==> config.mk <==
export PLATFORM = asap7
export DESIGN_NAME = hex_counter_ctrl
export DESIGN_NICKNAME = d
export VERILOG_FILES = /design/src/rtl/hex_counter_ctrl.sv
export SDC_FILE = /design/constraint.sdc
export NUM_CORES = 1
export LEC_CHECK = 0
export BUFFER_PORTS_ARGS = -buffer_cell BUFx4_ASAP7_75t_R
export CAP_MARGIN = 5
export CORE_MARGIN = 0.75
export CORE_UTILIZATION = 45
export CORNER = BC
export DETAILED_ROUTE_END_ITERATION = 6
export PLACE_DENSITY_LB_ADDON = 0.3
export SYNTH_ARGS = -nofsm -noshare
export SYNTH_HDL_FRONTEND = slang
export SYNTH_SLANG_ARGS = --single-unit
==> constraint.sdc <==
# times in ps, capacitances in fF
create_clock -name clk -period 220 [get_ports clk]
set_input_delay 33 -clock clk [delete_from_list [all_inputs] [get_ports clk]]
set_output_delay 33 -clock clk [all_outputs]
set_load 1 [all_outputs]
==> src/rtl/hex_counter_ctrl.sv <==
// Debounced two-button hex counter sequencer with conflict lock.
// Define HEX_CTRL_AUTOREPEAT_EN to build the hold-to-auto-repeat path.
module hex_counter_ctrl #(
  parameter int DB_CYCLES   = 250000,
  parameter int HOLD_CYCLES = 25000000,
  parameter int RATE_CYCLES = 5000000
) (
  input  logic       clk,
  input  logic       rst,
  input  logic       btn_inc,
  input  logic       btn_dec,
  output logic [3:0] count,
  output logic       step,
  output logic       wrap,
  output logic       locked
);

  localparam int DW = $clog2(DB_CYCLES + 1);
  localparam logic [DW-1:0] DB_LAST = DW'(DB_CYCLES - 1);

`ifdef HEX_CTRL_AUTOREPEAT_EN
  localparam int TMR_MAX = (HOLD_CYCLES > RATE_CYCLES) ? HOLD_CYCLES : RATE_CYCLES;
  localparam int TW = $clog2(TMR_MAX + 1);
  localparam logic [TW-1:0] HOLD_LAST = TW'(HOLD_CYCLES - 1);
  localparam logic [TW-1:0] RATE_LAST = TW'(RATE_CYCLES - 1);
`endif

  typedef enum logic [1:0] {
    S_IDLE,
    S_HELD,
`ifdef HEX_CTRL_AUTOREPEAT_EN
    S_REPEAT,
`endif
    S_LOCK
  } state_t;

  // Bit 0 = increment button, bit 1 = decrement button.
  logic [1:0] btn_raw;
  logic [1:0] db_level;

  assign btn_raw = {btn_dec, btn_inc};

  genvar gi;
  generate
    for (gi = 0; gi < 2; gi++) begin : g_btn
      logic          meta_reg;
      logic          sync_reg;
      logic          level_reg;
      logic [DW-1:0] cnt_reg;

      // Level flips only after DB_CYCLES consecutive disagreeing cycles.
      always_ff @(posedge clk or negedge rst) begin
        if (!rst) begin
          meta_reg  <= 1'b0;
          sync_reg  <= 1'b0;
          level_reg <= 1'b0;
          cnt_reg   <= '0;
        end else begin
          meta_reg <= btn_raw[gi];
          sync_reg <= meta_reg;
          if (sync_reg != level_reg) begin
            if (cnt_reg == DB_LAST) begin
              level_reg <= sync_reg;
              cnt_reg   <= '0;
            end else begin
              cnt_reg <= cnt_reg + DW'(1);
            end
          end else begin
            cnt_reg <= '0;
          end
        end
      end

      assign db_level[gi] = level_reg;
    end
  endgenerate

  state_t     state_reg, state_next;
  logic       dir_reg, dir_next;
  logic [3:0] count_reg, count_next;
  logic       step_reg, step_next;
  logic       wrap_reg, wrap_next;
  logic       do_step;
`ifdef HEX_CTRL_AUTOREPEAT_EN
  logic [TW-1:0] timer_reg, timer_next;
`endif

  always_ff @(posedge clk or negedge rst) begin
    if (!rst) begin
      state_reg <= S_IDLE;
      dir_reg   <= 1'b0;
      count_reg <= 4'h0;
      step_reg  <= 1'b0;
      wrap_reg  <= 1'b0;
`ifdef HEX_CTRL_AUTOREPEAT_EN
      timer_reg <= '0;
`endif
    end else begin
      state_reg <= state_next;
      dir_reg   <= dir_next;
      count_reg <= count_next;
      step_reg  <= step_next;
      wrap_reg  <= wrap_next;
`ifdef HEX_CTRL_AUTOREPEAT_EN
      timer_reg <= timer_next;
`endif
    end
  end

  always_comb begin
    state_next = state_reg;
    dir_next   = dir_reg;
    count_next = count_reg;
    step_next  = 1'b0;
    wrap_next  = 1'b0;
    do_step    = 1'b0;
`ifdef HEX_CTRL_AUTOREPEAT_EN
    timer_next = timer_reg;
`endif
    case (state_reg)
      // IDLE is only entered with both levels low or the held one released,
      // so any high level seen here is a fresh press.
      S_IDLE: begin
        if (db_level == 2'b11) begin
          state_next = S_LOCK;
        end else if (db_level != 2'b00) begin
          do_step    = 1'b1;
          dir_next   = db_level[1];
          state_next = S_HELD;
`ifdef HEX_CTRL_AUTOREPEAT_EN
          timer_next = '0;
`endif
        end
      end
      S_HELD: begin
        if (!db_level[dir_reg]) begin
          state_next = S_IDLE;
        end else if (db_level[~dir_reg]) begin
          state_next = S_LOCK;
        end
`ifdef HEX_CTRL_AUTOREPEAT_EN
        else if (timer_reg == HOLD_LAST) begin
          do_step    = 1'b1;
          timer_next = '0;
          state_next = S_REPEAT;
        end else begin
          timer_next = timer_reg + TW'(1);
        end
`endif
      end
`ifdef HEX_CTRL_AUTOREPEAT_EN
      S_REPEAT: begin
        if (!db_level[dir_reg]) begin
          state_next = S_IDLE;
        end else if (db_level[~dir_reg]) begin
          state_next = S_LOCK;
        end else if (timer_reg == RATE_LAST) begin
          do_step    = 1'b1;
          timer_next = '0;
        end else begin
          timer_next = timer_reg + TW'(1);
        end
      end
`endif
      S_LOCK: begin
        if (db_level == 2'b00) begin
          state_next = S_IDLE;
        end
      end
      default: state_next = S_IDLE;
    endcase

    if (do_step) begin
      step_next = 1'b1;
      if (dir_next) begin
        count_next = count_reg - 4'd1;
        wrap_next  = (count_reg == 4'h0);
      end else begin
        count_next = count_reg + 4'd1;
        wrap_next  = (count_reg == 4'hF);
      end
    end
  end

  assign count  = count_reg;
  assign step   = step_reg;
  assign wrap   = wrap_reg;
  assign locked = (state_reg == S_LOCK);

endmodule

Word level (Yosys, flattened, before mapping). Index checks and enable logic that the tools add are counted.

Flip-flop bits (word level): 51. Input port bits: 4. Output and inout bits: 7. Word-level logic and storage cells: 62.

Add/subtract/negate cells: 4. Order comparisons: 2. Equality and inequality tests: 11. Multiplexer cells: 24. Bitwise operators: 1. Reductions and logical operators: 7.

Operators with widths (count): $mux W18 (4); $add A18 B1 Y18 const B (2); $eq A18 B18 Y1 const B (2); $mux W1 (13); $mux W2 (5); $ne A3 B3 Y1 const B (2); $pmux W2 S3 (1); $add A4 B1 Y4 const B (1); $eq A2 B2 Y1 const B (2); $eq A4 B4 Y1 const B (1); $logic_not A2 Y1 (2); $logic_not A4 Y1 (1); $lt A1 B2 Y1 const B (2); $mux W4 (1); $reduce_and A2 Y1 (2); $sub A4 B1 Y4 const B (1); $reduce_and A3 Y1 (1); $eq A2 B1 Y1 const B (1); $ne A1 B1 Y1 (2); $ne A2 B1 Y1 const B (1); $reduce_bool A2 Y1 (1); $not A1 Y1 (1).

Logic depth before layout (Yosys ltp). Gate-level depths: netlist of run 1.

Depth in word-level cells: 6. Depth in mapped cells: 7. Depth with buffers taken out: 7.

Least setup slack after synthesis of run 1. No wires, ideal clock.

Path kind: register to register. Start: reg g_btn[1].cnt_reg[0]. End: reg g_btn[1].cnt_reg[14]. Library setup time: 14.6 ps. Arrival time: 223.9 ps. Required time: 205.4 ps. Slack: -18.5 ps. Stages on the path, launching flop included: 6. Path buffers: 0. Period minus slack after synthesis: 238.5 ps. Cell sequence: DFFASRHQNx1 OR5x1 OR5x2 OR4x2 XOR2x2 AND2x2.

Cells in the longest elaborated chain, start to end: 3. Elaborated cells on any way between the ends: 4. Those cells by class: 1 x add/sub; 1 x eq/ne; 2 x mux.

RTL lines: start: declaration (line 49) `logic [DW-1:0] cnt_reg;`; start signal: assignment (line 66) `cnt_reg <= cnt_reg + DW'(1);`; $add A18 B1 Y18 / $eq A18 B18 Y1 (equally long branches) (line 66, 62); $mux W18 (*) (line 62) `if (cnt_reg == DB_LAST) begin`; $mux W18 (*) (line 61) `if (sync_reg != level_reg) begin`.

Every way passes the cells marked *; elsewhere a longest branch is shown, timed or not. A chain may end at the register's enable or synchronous reset.

Final worst setup path of run 1.
Start: reg g_btn[1].cnt_reg[1]. End: reg g_btn[1].cnt_reg[14].

Same word-level chain as after synthesis.

==> results of run 1 <==
[placed cells by master, fill, tap and decap left out]
cell / Yosys / final
OR4x1: 13 / 13
XOR2x2: 12 / 12
OR2x2: 6 / 6
OA21x2: 6 / 6
OR3x1: 12 / 12
OR5x1: 4 / 4
AOI21x1: 1 / 1
OR3x4: 3 / 3
BUFx2: 2 / 8
BUFx8: 0 / 2
INVx4: 0 / 1
INVx1: 22 / 22
DFFASRHQNx1: 51 / 51
OAI21x1: 9 / 9
NAND2x1: 22 / 22
OR5x2: 1 / 1
NOR2x1: 1 / 1
AND4x1: 1 / 1
BUFx4: 0 / 10
TIEHIx1: 1 / 51
AND3x1: 30 / 30
AND2x2: 14 / 14
FAx1: 1 / 1
OA211x2: 1 / 1
XNOR2x2: 5 / 5
BUFx3: 0 / 24
OA22x2: 1 / 1
NAND3x1: 1 / 1
OR4x2: 2 / 2
AO21x1: 2 / 2
[critical path: stages, from the launching register on]
cell         delay, ps
DFFASRHQNx1         48
OR5x1               37
OR5x2               49
OR4x2               36
XOR2x2              25
AND2x2              14
[metal layers]
layer,vias up,share of wire,global-route usage,routed length (µm)
M1,892,-,-,-
M2,1336,0.40,0.148,217
M3,98,0.51,0.136,278
M4,11,0.071,0.0170,39
M5,0,0.020,0.0177,11
M6,0,0,0,0
M7,-,0,0,0
[power by group]
part	internal [W]	switching (W)	total [W]
combinational	0.0000146	0.0000258	0.0000403
clock	0.0000753	0.000112	0.000187
sequential	0.000204	0.00000286	0.000207
total	0.000294	0.000141	0.000435
[through the flow]
stage                     instance area (µm²)  utilization  setup WS [ps]
after floorplan                          38.1            -          -13.8
after global routing                     43.9        0.571          -5.26
after detailed placement                 42.8        0.556           2.85
after CTS                                43.8        0.569         -0.754
final                                    43.9        0.571         -0.934
after global placement                   42.8        0.556           6.80
[worst paths after layout]
path | endpoint | depth (start not counted)
max reg2reg | g_btn[1].cnt_reg[14]$_DFF_PN0_ | 5
max | g_btn[1].cnt_reg[14]$_DFF_PN0_ | 5
min reg2reg | g_btn[1].sync_reg$_DFF_PN0_ | 1
min | count[2]$_DFFE_PN0P_ | 1
max in group asynchronous | g_btn[1].cnt_reg[3]$_DFF_PN0_ | 1
min in group clk | g_btn[1].meta_reg$_DFF_PN0_ | 2
[cells by family (layout without fill, tap and decap cells)]
kind of cell               count (synthesis)  in the layout  synth area share
other                                      1             51           0.00122
buffers and inverters                     24             67            0.0309
xor gates and xnor gates                  17             17            0.0760
adders and majority gates                  1              1           0.00569
AOI/OAI and AO/OA                         20             20            0.0618
DFF                                       51             51             0.539
and+or+nand+nor                          110            110             0.286
[repair_timing]
item / in CTS / in global routing
setup buffers: 0 / 1
endpoints found under the setup margin: 1 / 1
hold buffers: 2 / 1
pin swaps: 1 / 1
endpoints found under the hold margin: 2 / 1
[Yosys cell counts]
library cell,n,area [µm²]
AND2x2,14,1.22
AND3x1,30,2.62
AND4x1,1,0.102
AO21x1,2,0.175
AOI21x1,1,0.117
BUFx2,2,0.146
DFFASRHQNx1,51,19.3
FAx1,1,0.204
INVx1,22,0.962
NAND2x1,22,1.92
NAND3x1,1,0.160
NOR2x1,1,0.0875
OA211x2,1,0.117
OA21x2,6,0.612
OA22x2,1,0.146
OAI21x1,9,1.05
OR2x2,6,0.525
OR3x1,12,1.05
OR3x4,3,0.394
OR4x1,13,1.33
OR4x2,2,0.233
OR5x1,4,0.467
OR5x2,1,0.131
TIEHIx1,1,0.0437
XNOR2x2,5,0.802
XOR2x2,12,1.92
[area by class of cell]
cell class              count  area, µm²
multi-input cells         148       15.4
flip-flops and latches     51       19.3
well taps                  64       1.87
fillers                   406       33.1
clock inverters             1     0.0875
tie cells                  51       2.23
repair buffers             37       3.34
clock buffers               7      0.714
inverters                  22      0.962
==> impl_metrics.env, run 1 <==
export IMPL_firstDrtPassIters=3
export IMPL_vias_per_cell=6.13
export IMPL_io_buffers=10
export IMPL_cts_sinks=51
export IMPL_powerDensity_nw_per_um2=9900
export IMPL_area_delta_synth_final_pct=22.4
export IMPL_cap_violations=0
export IMPL_num_io_pins=11
export IMPL_rsz0062_at_grt="true"
export IMPL_min_path_type="primary input to asynchronous set/reset pin"
export IMPL_irDropWorstVdd_uv=3600
export IMPL_fp_dieW_um=10.4
export IMPL_finalWirelength_um=546
export IMPL_clk_pin_slew_ps=34
export IMPL_hold_violations=1
export IMPL_clockBufferDepth=2
export IMPL_stdcell_count=381
export IMPL_dieArea_um2=109
export IMPL_largest_reg_flops=36
export IMPL_ys_types=26
export IMPL_rows=32
export IMPL_antenna_cells=0
export IMPL_gr_total_overflow=0
export IMPL_worst_pin_slew_ps=94.1
export IMPL_grt_max_degree=52
export IMPL_cts_root_buf="BUFx2"
export IMPL_placedCellCount=369
export IMPL_seq_area_frac_synth=0.539
export IMPL_clk_latency_ps=43
export IMPL_start_util=0.466
export IMPL_drc_errors=0
export IMPL_syn_area_um2=35.9
export IMPL_cp_required_ps=250
export IMPL_routedWlPerCell_um=1.43
export IMPL_numCtsBuffers=5
export IMPL_violations="hold timing, setup timing"
export IMPL_path_class="register to register"
export IMPL_timing_rr_start="g_btn[1].cnt_reg[1]$_DFF_PN0_"
export IMPL_post_cts_resized=0
export IMPL_drv_slew=0
export IMPL_first_global_vias=2216
export IMPL_syn_inst=224
export IMPL_setup_viol=1
export IMPL_status="finished with violations"
export IMPL_worstSetupEndpointType="register"
export IMPL_max_freq_ghz=4.53
export IMPL_post_route_period_util=1.00
export IMPL_total_power_w=0.000435
export IMPL_postLayoutSetupSlackWorst_ps=-0.934
export IMPL_rrSetupSlack_ps=-0.9
export IMPL_worstSetupStartpointType="register"
export IMPL_ant_nets=0
export IMPL_cts_tree="built"
export IMPL_vias=2337
export IMPL_p_leak_nw=22.6
export IMPL_grt_pass1_wl_um=950
export IMPL_cp_startpoint="g_btn[1].cnt_reg[1]$_DFF_PN0_"
export IMPL_layout_drive_gt1_share=0.303
export IMPL_dp_hpwl_um=393
export IMPL_path_max_fanout=7
export IMPL_cts_htree_levels=2
export IMPL_synth_warning_count=1
export IMPL_worstPathArrival_ps=251
export IMPL_tns_ps=-0.934
export IMPL_syn_area_per_cell_um2=0.160
export IMPL_fin_crit_ps=221
export IMPL_whs_ps=-0.419
export IMPL_gp_congestion=0.566
export IMPL_die_y_um=10.4
export IMPL_slew_headroom=0.706
export IMPL_fin_worst_skew_ps=5.79
export IMPL_fin_nets=321
export IMPL_gr_usage_all_layers=0.0654
export IMPL_dr_first_iter_drc_count=68
export IMPL_core_area_um2=77.0
export IMPL_ys_ff_latch=51
Note: power is estimated with default switching activity, not from simulation.
==> run 2, diff against run 1 <==
- CORE_UTILIZATION: 45 -> 50
==> impl_metrics.env, run 2 (synthesis results as in run 1) <==
export IMPL_status="complete, no violations"
export IMPL_cap_violations=0
export IMPL_routedWlPerCell_um=1.41
export IMPL_whs_ps=11.2
export IMPL_cp_startpoint="g_btn[1].cnt_reg[1]$_DFF_PN0_"
export IMPL_drc_errors=0
export IMPL_rsz0062_at_grt="true"
export IMPL_cts_root_buf="BUFx2"
export IMPL_first_global_vias=2122
export IMPL_finalWirelength_um=537
export IMPL_irDropWorstVdd_uv=2800
export IMPL_core_area_um2=70.5
export IMPL_setup_viol=0
export IMPL_powerDensity_nw_per_um2=9890
export IMPL_dieArea_um2=99.4
export IMPL_start_util=0.509
export IMPL_fin_nets=324
export IMPL_worstSetupEndpointType="register"
export IMPL_p_leak_nw=23.0
export IMPL_worst_pin_slew_ps=90.1
export IMPL_total_power_w=0.000437
export IMPL_hold_violations=0
export IMPL_critPathSlowestCell="OR5x2"
export IMPL_layout_drive_gt1_share=0.309
export IMPL_drv_slew=0
export IMPL_max_freq_ghz=4.58
export IMPL_final_util=0.626
export IMPL_post_route_period_util=0.992
export IMPL_io_buffers=10
export IMPL_clockBufferDepth=2
export IMPL_antenna_cells=0
export IMPL_gr_usage_all_layers=0.0716
export IMPL_crit_family="simple AND/OR/NAND/NOR gates"
export IMPL_gr_total_overflow=0
export IMPL_grt_pass1_wl_um=915
export IMPL_die_y_um=9.97
export IMPL_clk_latency_ps=43
export IMPL_vias=2285
export IMPL_num_io_pins=11
export IMPL_timing_rr_start="g_btn[1].cnt_reg[1]$_DFF_PN0_"
export IMPL_worstPathArrival_ps=249
export IMPL_cts_tree="built"
export IMPL_cp_required_ps=251
export IMPL_worstPathCellList="OR5x1, OR5x2, OR4x2, XOR2x2, AND2x2"
export IMPL_fin_worst_skew_ps=5.23
export IMPL_dpl_worst_slack_ps=5.36
export IMPL_crit_buf_inv=0
export IMPL_tns_ps=0
export IMPL_ant_nets=0
export IMPL_max_stage_delay_ps=48
export IMPL_cts_htree_levels=2
export IMPL_wl_m3_um=276
export IMPL_gp_congestion=0.579
export IMPL_fp_dieW_um=9.97
export IMPL_path_class="register to register"
export IMPL_path_max_fanout=7
export IMPL_m4_length_um=35
export IMPL_min_path_type="primary input to asynchronous set/reset pin"
export IMPL_dp_hpwl_um=382
export IMPL_wirelength_m2_um=214
export IMPL_area_delta_synth_final_pct=23.0
export IMPL_grt_max_degree=52
export IMPL_fillers=376
export IMPL_cts_sinks=51
export IMPL_postLayoutSetupSlackWorst_ps=1.81
export IMPL_numCtsBuffers=5
export IMPL_slew_headroom=0.719
export IMPL_fin_crit_ps=218
export IMPL_worstSetupStartpointType="register"
export IMPL_vias_per_cell=5.98
export IMPL_layout_common_cells="DFFASRHQNx1, TIEHIx1, AND3x1"
export IMPL_firstDrtPassIters=3
export IMPL_clk_pin_slew_ps=34
export IMPL_rows=31
export IMPL_largest_reg_flops=36
export IMPL_dr_first_iter_drc_count=35
[run 2: cell types whose count changed in the layout (fill, tap and decap cells not counted), sizes merged]
| cell | before | now |
|---|---|---|
| INV | 23 | 24 |
| BUF | 44 | 46 |
[run 2: metal layers]
| metal | share of wire | global-route usage |
|---|---|---|
| M3 | 0.51 | 0.143 |
| M7 | 0 | 0 |
| M6 | 0 | 0 |
| M2 | 0.40 | 0.167 |
| M5 | 0.019 | 0.0206 |
| M4 | 0.065 | 0.0202 |
[run 2: path summary, 6_finish.rpt]
path / endpoint / slack [ps] / depth (start not counted)
max in group asynchronous: g_btn[0].sync_reg$_DFF_PN0_ / 182 / 2
worst max-delay path: g_btn[1].cnt_reg[14]$_DFF_PN0_ / 2 / 5
worst min register to register: g_btn[1].sync_reg$_DFF_PN0_ / 33 / 1
worst max register to register: g_btn[1].cnt_reg[14]$_DFF_PN0_ / 2 / 5
min in group clk: g_btn[0].meta_reg$_DFF_PN0_ / 13 / 3
worst min-delay path: g_btn[1].cnt_reg[14]$_DFF_PN0_ / 11 / 2
[run 2: cell type report]
| cell class | instances | area [µm²] | share of cell area |
|---|---|---|---|
| tie cells | 51 | 2.23 | 0.0505 |
| inverters | 22 | 0.962 | 0.0218 |
| well taps | 62 | 1.81 | 0.0410 |
| multi-input cells | 148 | 15.5 | 0.350 |
| clock inverters | 2 | 0.175 | 0.00396 |
| clock buffers | 6 | 0.598 | 0.0135 |
| flip-flops and latches | 51 | 19.3 | 0.438 |
| repair buffers | 40 | 3.57 | 0.0809 |
[run 2: stage by stage]
| step | cells | instance area, µm² |
|---|---|---|
| 6_report | 382 | 44.1 |
| 3_5_place_dp | 367 | 42.8 |
| 2_1_floorplan | 274 | 38.1 |
| 4_1_cts | 377 | 43.7 |
| 5_1_grt | 382 | 44.1 |
| 3_3_place_gp | 367 | 42.8 |
[run 2: power by group]
group          internal [W]  switching (W)
Clock             0.0000693       0.000117
Sequential         0.000204     0.00000282
Combinational     0.0000164      0.0000264
Total              0.000290       0.000147
[run 2: worst reg2reg max path: cells and delay by family (launching register included)]
kind,cells,stage delay (ps)
XOR/XNOR,1,26
flip-flops,1,47
AND/OR/NAND/NOR,4,136
[run 2: repair_timing]
| action | in CTS | in global routing |
|---|---|---|
| endpoints found under the hold margin | 2 | 4 |
| hold buffers | 2 | 3 |
| setup endpoints to repair | 0 | 1 |
| setup buffers | 0 | 2 |
| gates resized for setup | 0 | 1 |
==> run 3, diff against run 2 <==
- PLACE_DENSITY: default -> 0.71
- PLACE_DENSITY_LB_ADDON: 0.3 -> default
==> impl_metrics.env, run 3 (synthesis results as in run 1) <==
export IMPL_m4_length_um=34
export IMPL_num_io_pins=11
export IMPL_path_class="register to register"
export IMPL_layout_common_cells="DFFASRHQNx1, TIEHIx1, AND3x1"
export IMPL_slew_headroom=0.721
export IMPL_setup_viol=0
export IMPL_cts_sinks=51
export IMPL_max_freq_ghz=4.58
export IMPL_rows=31
export IMPL_worstSetupEndpointType="register"
export IMPL_worstPathCellList="OR5x1, OR5x2, OR4x2, XOR2x2, AND2x2"
export IMPL_min_path_type="primary input to asynchronous set/reset pin"
export IMPL_path_depth=5
export IMPL_timing_rr_start="g_btn[1].cnt_reg[4]$_DFF_PN0_"
export IMPL_p_leak_nw=22.8
export IMPL_worstSetupStartpointType="register"
export IMPL_dr_first_iter_drc_count=62
export IMPL_ant_nets=0
export IMPL_start_util=0.509
export IMPL_r2r_cells=5
export IMPL_postLayoutSetupSlackWorst_ps=1.63
export IMPL_postLayoutCellArea_um2=43.9
export IMPL_gp_congestion=0.576
export IMPL_fin_crit_ps=218
export IMPL_routedWlPerCell_um=1.36
export IMPL_wirelength_m2_um=203
export IMPL_hold_violations=0
export IMPL_grt_max_degree=52
export IMPL_crit_buf_inv=0
export IMPL_dieArea_um2=99.4
export IMPL_finalWirelength_um=516
export IMPL_irDropWorstVdd_uv=4640
export IMPL_vias_per_cell=6.01
export IMPL_firstDrtPassIters=2
export IMPL_cts_htree_levels=2
export IMPL_grt_busiest_layer="M2"
export IMPL_vias=2276
export IMPL_drc_errors=0
export IMPL_dp_hpwl_um=372
export IMPL_fp_dieW_um=9.97
export IMPL_grt_use_m2=0.157
export IMPL_comb_power_share=0.093
export IMPL_cp_startpoint="g_btn[1].cnt_reg[4]$_DFF_PN0_"
export IMPL_cts_root_buf="BUFx2"
export IMPL_antenna_cells=0
export IMPL_wl_m3_um=268
export IMPL_dpl_cell_area_um2=42.7
export IMPL_switchingPower_w=0.000143
export IMPL_area_delta_synth_final_pct=22.3
export IMPL_pwr_share_clk=0.426
export IMPL_grt_use_m3=0.144
export IMPL_cap_violations=0
export IMPL_numCtsBuffers=5
export IMPL_crit_path_end="g_btn[1].cnt_reg[14]$_DFF_PN0_"
export IMPL_rr_endpoint="g_btn[1].cnt_reg[14]$_DFF_PN0_"
export IMPL_gr_total_overflow=0
export IMPL_grt_use_m4=0.0193
export IMPL_fin_worst_skew_ps=4.72
export IMPL_layout_drive_gt1_share=0.303
export IMPL_die_y_um=9.97
export IMPL_post_route_period_util=0.993
export IMPL_gr_usage_all_layers=0.0689
export IMPL_fin_nets=321
export IMPL_whs_ps=0.0142
export IMPL_powerDensity_nw_per_um2=9830
export IMPL_clk_pin_slew_ps=34
export IMPL_total_power_w=0.000432
export IMPL_rrSetupSlack_ps=2
export IMPL_grt_pass1_wl_um=905
export IMPL_clockBufferDepth=2
export IMPL_core_area_um2=70.5
export IMPL_clk_latency_ps=42
export IMPL_drv_slew=0
export IMPL_dpl_worst_slack_ps=5.23
export IMPL_status="complete, no violations"
export IMPL_worst_pin_slew_ps=89.3
export IMPL_worstPathArrival_ps=249
export IMPL_max_stage_delay_ps=47
export IMPL_first_global_vias=2148
export IMPL_crit_family="simple AND/OR/NAND/NOR gates"
export IMPL_cp_required_ps=250
export IMPL_swShare=0.332
export IMPL_cts_tree="built"
export IMPL_io_buffers=10
export IMPL_path_max_fanout=5
export IMPL_internal_power_w=0.000288
export IMPL_critPathSlowestCell="DFFASRHQNx1"
export IMPL_rsz0062_at_grt="true"
export IMPL_post_cts_resized=0
export IMPL_largest_reg_flops=36
export IMPL_pwr_share_seq=0.480
run 3: changes by cell type in the layout (fill, tap and decap cells not counted), sizes merged:
cell  change
BUF       -3
run 3: power by group through the flow:
stage	registers (W)	logic [W]	clock network, W
floorplan	0.000216	0.0000225	0
global placement	0.000214	0.0000389	0
detailed placement	0.000214	0.0000391	0
CTS	0.000207	0.0000399	0.000188
global route	0.000208	0.0000432	0.000196
finish	0.000207	0.0000403	0.000184
run 3: metal layers:
metal	part of all wire	vias to the layer above
M3	0.52	80
M7	0	-
M6	0	0
M2	0.39	1293
M5	0.019	0
M4	0.066	11
M1	-	892
run 3: worst register-to-register path: cells and delay by family, from the launching register on:
kind	cells	stage delay [ps]
xor gates and xnor gates	1	26
and+or+nand+nor	4	135
DFF	1	47
run 3: layout make-up:
type	instances	area (µm²)
clock inverters	2	0.175
flip-flops and latches	51	19.3
fillers	386	26.6
tie cells	51	2.23
well taps	62	1.81
clock buffers	6	0.598
repair buffers	37	3.40
inverters	22	0.962
multi-input cells	148	15.4
run 3: metrics by stage:
| stage | instances | setup TNS, ps | utilization |
|---|---|---|---|
| final | 379 | 0 | 0.623 |
| after global routing | 379 | -6.76 | 0.623 |
| after CTS | 376 | 0 | 0.618 |
| after detailed placement | 366 | 0 | 0.605 |
| after global placement | 366 | 0 | 0.605 |
| after floorplan | 274 | -24.4 | - |
run 3: repair_timing:
item / in CTS / in global routing
endpoints found under the setup margin: 0 / 1
hold endpoints to repair: 2 / 1
hold buffers: 2 / 1
setup buffers: 0 / 2
run 3: worst min path at each step:
stage | slack (ps) | to | cells after the start
after floorplan | 16 | count[0]$_DFFE_PN0P_ | 0
after CTS | 1 | g_btn[1].cnt_reg[12]$_DFF_PN0_ | 1
after global routing | 0.3 | g_btn[1].meta_reg$_DFF_PN0_ | 2
final | 0.01 | g_btn[1].cnt_reg[14]$_DFF_PN0_ | 1
after detailed placement | 32 | g_btn[1].sync_reg$_DFF_PN0_ | 1
after global placement | 31 | g_btn[0].sync_reg$_DFF_PN0_ | 1
